**config.mk**
```make
export PLATFORM = ihp-sg13g2
export DESIGN_NAME = acc_core
export DESIGN_NICKNAME = d
export VERILOG_FILES = /design/src/rtl/acc_core_pkg.sv /design/src/rtl/acc_core_alu.sv /design/src/rtl/acc_core.sv
export SDC_FILE = /design/constraint.sdc
export NUM_CORES = 1
export LEC_CHECK = 0
export ABC_AREA = 1
export BUFFER_PORTS_ARGS = -buffer_cell sg13g2_buf_2
export CAP_MARGIN = 40
export CORE_UTILIZATION = 35
export CTS_BUF_LIST = sg13g2_buf_4 sg13g2_buf_8 sg13g2_buf_16
export DETAILED_ROUTE_END_ITERATION = 7
export PLACE_DENSITY = 0.59
export SYNTH_ARGS = -nofsm -noshare
export SYNTH_HDL_FRONTEND = slang
export SYNTH_SLANG_ARGS = --single-unit
```
**constraint.sdc**
```tcl
create_clock -name clk -period 2.2 [get_ports clk]
set_clock_uncertainty 0.05 [all_clocks]
set_input_delay 0.33 -clock clk [delete_from_list [all_inputs] [get_ports clk]]
set_output_delay 0.33 -clock clk [all_outputs]
set_load 0.01 [all_outputs]
```
**src/rtl/acc_core_pkg.sv**
```systemverilog
// Shared types and constants for the acc_core accumulator processor.
// Instruction classes, ALU ops, jump conditions, flag positions and FSM states.
package acc_core_pkg;

    typedef enum logic [2:0] {
        CLS_SYS  = 3'd0,
        CLS_LDI  = 3'd1,
        CLS_LD   = 3'd2,
        CLS_ST   = 3'd3,
        CLS_ALUM = 3'd4,
        CLS_ALUI = 3'd5,
        CLS_JMP  = 3'd6,
        CLS_ILL  = 3'd7
    } cls_e;

    typedef enum logic [2:0] {
        OP_ADD = 3'd0,
        OP_ADC = 3'd1,
        OP_SUB = 3'd2,
        OP_SBB = 3'd3,
        OP_AND = 3'd4,
        OP_OR  = 3'd5,
        OP_XOR = 3'd6,
        OP_SHR = 3'd7
    } alu_op_e;

    localparam logic [1:0] JC_ALWAYS = 2'd0;
    localparam logic [1:0] JC_Z      = 2'd1;
    localparam logic [1:0] JC_C      = 2'd2;
    localparam logic [1:0] JC_V      = 2'd3;

    // Bit positions inside the {N, V, C, Z} flag vector.
    localparam int FLAG_Z = 0;
    localparam int FLAG_C = 1;
    localparam int FLAG_V = 2;
    localparam int FLAG_N = 3;

    typedef enum logic [1:0] {
        ST_FETCH = 2'd0,
        ST_ARG   = 2'd1,
        ST_DATA  = 2'd2,
        ST_HALT  = 2'd3
    } state_e;

endpackage

```
**src/rtl/acc_core_alu.sv**
```systemverilog
// Combinational ALU for acc_core: add/sub with carry-in, logic ops and shift-right.
// Flags come out as {N, V, C, Z}; C is the borrow for SUB/SBB.
module acc_core_alu
    import acc_core_pkg::*;
#(
    parameter int DATA_W = 8
) (
    input  logic [DATA_W-1:0] a,
    input  logic [DATA_W-1:0] b,
    input  logic [2:0]        op,
    input  logic              cin,
    output logic [DATA_W-1:0] result,
    output logic [3:0]        flags
);

    localparam int W1 = DATA_W + 1;

    logic [DATA_W:0] wide;
    logic            c_out;
    logic            v_out;
    logic            cin_eff;

    // ADC and SBB are the odd opcodes; plain ADD/SUB ignore the incoming carry.
    assign cin_eff = cin & op[0];

    always_comb begin
        wide   = '0;
        c_out  = 1'b0;
        v_out  = 1'b0;
        result = '0;
        case (op)
            OP_ADD, OP_ADC: begin
                wide   = {1'b0, a} + {1'b0, b} + W1'(cin_eff);
                result = wide[DATA_W-1:0];
                c_out  = wide[DATA_W];
                v_out  = (a[DATA_W-1] == b[DATA_W-1]) && (result[DATA_W-1] != a[DATA_W-1]);
            end
            OP_SUB, OP_SBB: begin
                wide   = {1'b0, a} - {1'b0, b} - W1'(cin_eff);
                result = wide[DATA_W-1:0];
                c_out  = wide[DATA_W];
                v_out  = (a[DATA_W-1] != b[DATA_W-1]) && (result[DATA_W-1] != a[DATA_W-1]);
            end
            OP_AND: result = a & b;
            OP_OR:  result = a | b;
            OP_XOR: result = a ^ b;
            OP_SHR: begin
                result = a >> 1;
                c_out  = a[0];
            end
            default: result = '0;
        endcase
    end

    assign flags = {result[DATA_W-1], v_out, c_out, ~|result};

endmodule

```
**src/rtl/acc_core.sv**
```systemverilog
// Multi-cycle accumulator core on a single req/ack memory bus, one transaction at a time.
//   state    | meaning
//   FETCH    | read instruction word at pc
//   ARG      | read argument word at pc+1; execute LDI/ALU-imm/JMP
//   DATA     | read or write MEM[arg]; execute LD/ST/ALU-mem
//   HALT     | stopped until reset, no bus requests
module acc_core
    import acc_core_pkg::*;
#(
    parameter int DATA_W = 8,
    parameter int ADDR_W = 8
) (
    input  logic              clk,
    input  logic              reset_n,
    output logic              mem_req,
    output logic              mem_we,
    output logic [ADDR_W-1:0] mem_addr,
    output logic [DATA_W-1:0] mem_wdata,
    input  logic [DATA_W-1:0] mem_rdata,
    input  logic              mem_ack,
    output logic [ADDR_W-1:0] pc,
    output logic [DATA_W-1:0] acc,
    output logic [3:0]        flags,
    output logic              halted,
    output logic              fault
);

    state_e            state;
    logic              run;
    cls_e              ir_cls;
    logic [2:0]        ir_sub;
    logic [ADDR_W-1:0] arg_addr;
    logic [ADDR_W-1:0] pc_plus2;
    cls_e              fetch_cls;
    logic              xfer;
    logic              cond;
    logic              take_jump;
    logic [DATA_W-1:0] alu_result;
    logic [3:0]        alu_flags;

    // Gating with reset_n keeps the bus quiet during the reset cycle itself, so an
    // in-flight store can never land while reset is being applied.
    assign mem_req   = run && reset_n && (state != ST_HALT);
    assign mem_we    = mem_req && (state == ST_DATA) && (ir_cls == CLS_ST);
    assign mem_wdata = acc;
    assign xfer      = mem_req && mem_ack;
    assign fetch_cls = cls_e'(mem_rdata[DATA_W-1 -: 3]);
    assign pc_plus2  = pc + ADDR_W'(2);

    always_comb begin
        mem_addr = pc;
        case (state)
            ST_ARG:  mem_addr = pc + ADDR_W'(1);
            ST_DATA: mem_addr = arg_addr;
            default: mem_addr = pc;
        endcase
    end

    always_comb begin
        cond = 1'b1;
        case (ir_sub[1:0])
            JC_Z:    cond = flags[FLAG_Z];
            JC_C:    cond = flags[FLAG_C];
            JC_V:    cond = flags[FLAG_V];
            default: cond = 1'b1;
        endcase
        take_jump = cond ^ ir_sub[2];
    end

    // Operand b is always the word on the bus: the immediate in ARG, MEM[arg] in DATA.
    acc_core_alu #(.DATA_W(DATA_W)) u_alu (
        .a      (acc),
        .b      (mem_rdata),
        .op     (ir_sub),
        .cin    (flags[FLAG_C]),
        .result (alu_result),
        .flags  (alu_flags)
    );

    always_ff @(posedge clk) begin
        if (!reset_n) begin
            state    <= ST_FETCH;
            run      <= 1'b0;
            pc       <= '0;
            acc      <= '0;
            flags    <= '0;
            halted   <= 1'b0;
            fault    <= 1'b0;
            ir_cls   <= CLS_SYS;
            ir_sub   <= '0;
            arg_addr <= '0;
        end else begin
            run <= 1'b1;
            if (xfer) begin
                case (state)
                    ST_FETCH: begin
                        ir_cls <= fetch_cls;
                        ir_sub <= mem_rdata[2:0];
                        case (fetch_cls)
                            CLS_SYS: begin
                                if (mem_rdata[0]) begin
                                    state  <= ST_HALT;
                                    halted <= 1'b1;
                                end else begin
                                    pc <= pc + ADDR_W'(1);
                                end
                            end
                            CLS_ILL: begin
                                state  <= ST_HALT;
                                halted <= 1'b1;
                                fault  <= 1'b1;
                            end
                            default: state <= ST_ARG;
                        endcase
                    end
                    ST_ARG: begin
                        case (ir_cls)
                            CLS_LDI: begin
                                acc   <= mem_rdata;
                                pc    <= pc_plus2;
                                state <= ST_FETCH;
                            end
                            CLS_ALUI: begin
                                acc   <= alu_result;
                                flags <= alu_flags;
                                pc    <= pc_plus2;
                                state <= ST_FETCH;
                            end
                            CLS_JMP: begin
                                pc    <= take_jump ? mem_rdata[ADDR_W-1:0] : pc_plus2;
                                state <= ST_FETCH;
                            end
                            default: begin
                                arg_addr <= mem_rdata[ADDR_W-1:0];
                                state    <= ST_DATA;
                            end
                        endcase
                    end
                    ST_DATA: begin
                        case (ir_cls)
                            CLS_LD:   acc <= mem_rdata;
                            CLS_ALUM: begin
                                acc   <= alu_result;
                                flags <= alu_flags;
                            end
                            default: ;
                        endcase
                        pc    <= pc_plus2;
                        state <= ST_FETCH;
                    end
                    default: ;
                endcase
            end
        end
    end

endmodule

```
; Yosys cells after proc, flatten, opt, wreduce, memory -nomap -nowiden
; Cells that the tools add are included.
[word_totals]
output_inout_bits = 40
input_bits = 11
register_bits = 39
[op_classes]
addsub = 6
mux = 23
n_reduce_logical = 27
n_bitwise = 6
n_eq_ne = 33
[ops]
columns = operator, count
row1 = 8-bit case mux with 2 select lines, 5
row2 = 8-bit case mux with 6 select lines, 1
row3 = "3-bit == test, second input constant", 8
row4 = 8-bit two-way mux, 3
row5 = 8-bit case mux with 3 select lines, 1
row6 = "3-bit by 2-bit == test with 1-bit output, second input constant", 4
row7 = 4-bit AND reduction, 3
row8 = "2-bit != test, second input constant", 5
row9 = 8-bit by 8-bit adder with 9-bit output, 1
row10 = 9-bit by 1-bit adder with 9-bit output, 1
row11 = "3-bit != test, second input constant", 3
row12 = 3-bit AND reduction, 3
row13 = 8-bit by 8-bit subtractor with 9-bit output, 1
row14 = 9-bit by 1-bit subtractor with 9-bit output, 1
row15 = "8-bit by 1-bit adder with 8-bit output, second input constant", 1
row16 = "8-bit by 2-bit adder with 8-bit output, second input constant", 1
row17 = 8-bit AND, 1
row18 = 4-bit two-way mux, 2
row19 = 8-bit bitwise OR, 1
row20 = 4-bit case mux with 2 select lines, 1
row21 = 8-bit OR reduction, 1
row22 = 8-bit bitwise XOR, 1
row23 = 1-bit logical AND, 7
row24 = "2-bit == test, second input constant", 3
row25 = 24 further kinds, 36

; Depth between registers and ports, before layout
[logic_depth]
word_depth = 7
mapped_depth = 22

; Hierarchy
; From an unflattened synthesis, not the netlist that was laid out.
[hier_totals]
hier_cells = 532
hier_area_um2 = 6204.8
[modules_own_cells]
columns = module, cells_per_inst, instances, area_per_inst_um2, seq_area_each_um2
row1 = acc_core, 340, 1, 4448.6, 1910.6
row2 = acc_core_alu, 192, 1, 1756.2, 0.0

; Worst setup path before layout
; OpenSTA, ideal clock, no wires.
[synth_timing]
kind = input-to-reg
start = input port mem_rdata[0]
end = register flags[0]
path_buffers = 1
slack_ns = 0.529
setup_ns = 0.125
path_stages = 21
required_ns = 2.025
t_arrival_ns = 1.496
cell_sequence = buf_16 xor2_1 nand2_2 nand2_2 nand2_2 nand2_2 nand2_2 nand2_2 nand2_2 nand2_2 nand2_2 nand2_2 nand2_2 nand2_2 nand2_2 nand2_2 nand2_2 nand3_1 and2_2 nand2_2 a21oi_2
[synth_between]
elab_chain_cells = 7
[synth_rtl]
columns = item, line
row1 = from (decl), acc_core.sv:19  ; input logic [DATA_W-1:0] mem_rdata,
row2 = 8-bit by 8-bit subtractor with 9-bit output or 8-bit by 8-bit adder with 9-bit output (tied branches), "acc_core_alu.sv:39, acc_core_alu.sv:33"
row3 = 9-bit by 1-bit subtractor with 9-bit output or 9-bit by 1-bit adder with 9-bit output (tied branches), "acc_core_alu.sv:39, acc_core_alu.sv:33"
row4 = 8-bit case mux with 6 select lines *, acc_core_alu.sv:31  ; case (op)
row5 = 8-bit OR reduction *, acc_core_alu.sv:55  ; assign flags = {result[DATA_W-1], v_out, c_out, ~|result};
row6 = 1-bit zero test *, acc_core_alu.sv:55
row7 = 4-bit two-way mux (on tied branches), "acc_core.sv:140, acc_core.sv:117"
row8 = 4-bit case mux with 2 select lines *, acc_core.sv:95  ; case (state)
row9 = to (signal assigned), acc_core.sv:125  ; flags <= alu_flags;
row10 = to (signal assigned), acc_core.sv:144  ; flags <= alu_flags;
row11 = to (decl), acc_core.sv:23  ; output logic [3:0] flags,
; Every way passes the cells marked *; elsewhere a longest branch is shown, timed or not. The select of a mux whose other input is x is not followed.
; A chain may end at the register's enable or synchronous reset.

; Final worst setup path
[layout_timing]
start = register pc[1]
end = output port mem_addr[7]
[layout_between]
elab_chain_cells = 2
[layout_rtl]
columns = item, line
row1 = from (decl), acc_core.sv:21  ; output logic [ADDR_W-1:0] pc,
row2 = from (signal assigned), acc_core.sv:105  ; pc <= pc + ADDR_W'(1);
row3 = from (signal assigned), acc_core.sv:120  ; pc <= pc_plus2;
row4 = from (signal assigned), acc_core.sv:126  ; pc <= pc_plus2;
row5 = 8-bit by 1-bit adder with 8-bit output, acc_core.sv:53  ; ST_ARG: mem_addr = pc + ADDR_W'(1);
row6 = 8-bit case mux with 2 select lines, acc_core.sv:52  ; case (state)
row7 = to (decl), acc_core.sv:17  ; output logic [ADDR_W-1:0] mem_addr,
; Every way passes these cells.

==> impl_metrics.ini <==
[run_status]
outcome = completed

[placed_design]
port_buffers = 50
place.detailed.hpwl_microns = 11100
place_area_sq_um = 6470
gp_congestion = 0.491
preCtsSetupSlack_ns = 0.293

[power_and_ir_drop]
ir_drop_uv = 1960
p_per_area_nw_per_um2 = 229
comb_power_share_pct = 13.6
clock_power_share_pct = 21.3
seq_power_share_pct = 65.1
leakagePower_nw = 647
switching_share_pct = 21.1
p_int_mw = 1.20
p_switching_mw = 0.321

[cells_and_area]
utilization_pct = 39.4
area_delta_synth_final_pct = 10.2
antenna_cells = 0
final_layout_size_suffix_gt1_share_pct = 16.1
fin_area_sq_um = 6620
nets = 589

[route]
first_iter_violations = 200
wl_per_cell_microns = 24.0
vias_per_cell = 5.95
first_pass_iters = 5
totalWireLength_microns = 13900
vias = 3433
drc_errors = 0
final_antenna_net_count = 0

[critical_path]
reg2reg_to = pc[4]
cp-start-kind = register
r2r_start = state[0]
arrival_ns = 1.60
path_class = reg -> out
critical_path_required_ns = 1.82
path_max_fanout = 7
crit_chain = nand2_2 > nor2_2 > inv_1 > nor2_1 > nand2_1 > inv_1 > nand2_1 > inv_1 > nand2_1 > xnor2_1 > a22oi_1 > o21ai_1 > buf_2
reg2reg_depth = 11
rrSetupSlack_ns = 0.36
worst-path-buf-inv = 4
end_kind = output port
crit_family = simple AND/OR/NAND/NOR gates
slowest_delay_ns = 0.26
crit_path_top_delay_cell = dfrbpq_1

[grt]
grt_pass1_vias = 3442
grt_max_degree = 9
grt_use_total_pct = 6.80
antenna_found_initial = 0
grt_pass1_wl_microns = 21700
globalRoute.totalOverflow = 0

[timing]
setup_tns_ns = 0
drv_fanout = 0
drv_slew = 0
timing.fmax_mhz = 506
worst_slack_ns = 0.224
fin_crit_sh_pct = 89.8
finalHoldViolCount = 0
worst_slew_pin_slew_ns = 0.501
finalSetupViolCount = 0
slew-limit-headroom_pct = 80.0
period_needed_ns = 1.98
rsz0062_at_grt = no

[clocking]
max-clock-path-buffers = 2
ctsHoldBuffers = 0
post-cts-setup-buffer-count = 0
cts_tree = built
clk_pin_slew_ns = 0.05
htree_levels = 3
cts_made_buffers = 9
root_buffer = buf_4
insertion_delay_ns = 0.23
post_cts_resized = 0
cts.sinks = 39

[min_path]
hold_path_end = run
min_from = reset_n
hold_class = in -> reg
holdPathStages = 1

[logic_synthesis]
synthCells = 489
synth_most_common_cell = inv_1
syn_area_sq_um = 6000
synth-main-ff-cell = dfrbpq_1
synth_common_cells = inv_1, nand2_1, a21oi_1
yosys_warnings = 1
avgSynthCellArea_sq_um = 12.3
synth_top_area_cell = dfrbpq_1
ys_seq_area_share_pct = 31.8
synth.area.top_cells = dfrbpq_1, a21oi_1, nand2_1, o21ai_1, inv_1
synth-seq-cells = 39
yosysUniqueCellTypes = 33
synth.top_cell.area_share_pct = 31.8

[die]
fp-row-count = 34
die_h_microns = 166
tap_cells = 0
die_w_microns = 166
die-area_sq_um = 27500
start_util_pct = 35.8
core-area_sq_um = 16800
num_io_pins = 51

[flow_run]
maxCapViolCount = 0
==> routing by layer <==
metal | up-vias | part of all wire [%] | GRT usage [%] | wire length, microns
Metal1 | 1795 | - | - | -
Metal2 | 1532 | 50 | 17.0 | 6980
Metal3 | 106 | 46 | 10.9 | 6320
Metal4 | 0 | 4.0 | 0 | 551
Metal5 | - | 0 | 0 | 0
==> cell families (layout without fill, tap and decap cells) <==
logic type      Yosys count  in the layout  share of synthesized area (%)
buf+inv                 103            153                           13.5
xor+xnor                 19             19                           4.59
simple gates            191            191                           27.2
compound gates          136            136                           22.8
flops                    39             39                           31.8
other cells               1             39                          0.121
==> cell type report <==
type | instances | area (sq um)
sequential | 39 | 1910
timing repair buffer | 72 | 613
clock inverter | 1 | 5.44
multi-input combinational | 346 | 3280
tie | 39 | 283
clock buffer | 9 | 131
fill | 1141 | 10200
inverter | 71 | 390
==> worst reg2reg max path: stages, from the launching register on <==
cell and delay, ns:
dfrbpq_1 0.24, inv_1 0.08, nor2_2 0.17, inv_1 0.16
nor2_1 0.14, inv_1 0.07, a21oi_1 0.11, nor3_1 0.11
inv_1 0.17, buf_1 0.17, a221oi_1 0.06, a221oi_1 0.17
==> sequential cells by signal (all words and copies together), names as in the netlist <==
register,flops
state,2
pc,8
fault,1
ir_cls,3
arg_addr,8
halted,1
ir_sub,3
acc,8
run,1
flags,4
==> stage by stage <==
step	power [mW]	hold slack (ns)	instances
6_report	1.52	0.198	577
5_1_grt	1.59	0.174	577
4_1_cts	1.53	0.192	577
3_5_place_dp	1.20	0.231	567
3_3_place_gp	1.20	0.228	567
2_1_floorplan	1.16	0.216	527
==> cell usage in the layout, fill, tap and decap left out, types with 3 or more instances in the layout <==
master,Yosys,layout
tiehi,1,39
dfrbpq_1,39,39
xor2_1,4,4
nand3_1,31,31
nor2_2,3,4
nor3_1,14,14
inv_1,69,70
nor2_1,40,39
a22oi_1,15,15
o21ai_1,47,47
a221oi_1,16,16
a21oi_2,4,4
nand2_1,59,58
nand2_2,18,19
nor3_2,3,3
buf_2,2,50
xnor2_1,15,15
buf_4,1,9
a21oi_1,54,54
buf_1,19,22
nand2b_1,12,12
==> worst max path at each step <==
stage                       startpoint     endpoint  slack (ns)  depth (start not counted)
after floorplan           mem_rdata[0]     flags[0]        0.53                         21
after global placement    mem_rdata[0]     flags[0]        0.33                         20
after detailed placement  mem_rdata[0]     flags[3]        0.29                         19
after CTS                        pc[1]  mem_addr[7]        0.10                         13
after global routing             pc[1]  mem_addr[6]        0.05                         14
final                            pc[1]  mem_addr[7]        0.22                         13
==> power by group through the flow <==
stage | combinational, mW | clock, mW | sequential [mW]
2_1_floorplan | 0.160 | 0 | 0.997
3_3_place_gp | 0.202 | 0 | 1.00
3_5_place_dp | 0.204 | 0 | 1.00
4_1_cts | 0.205 | 0.335 | 0.989
5_1_grt | 0.231 | 0.366 | 0.990
6_report | 0.206 | 0.323 | 0.989
Power figures use the tool's default switching activity.
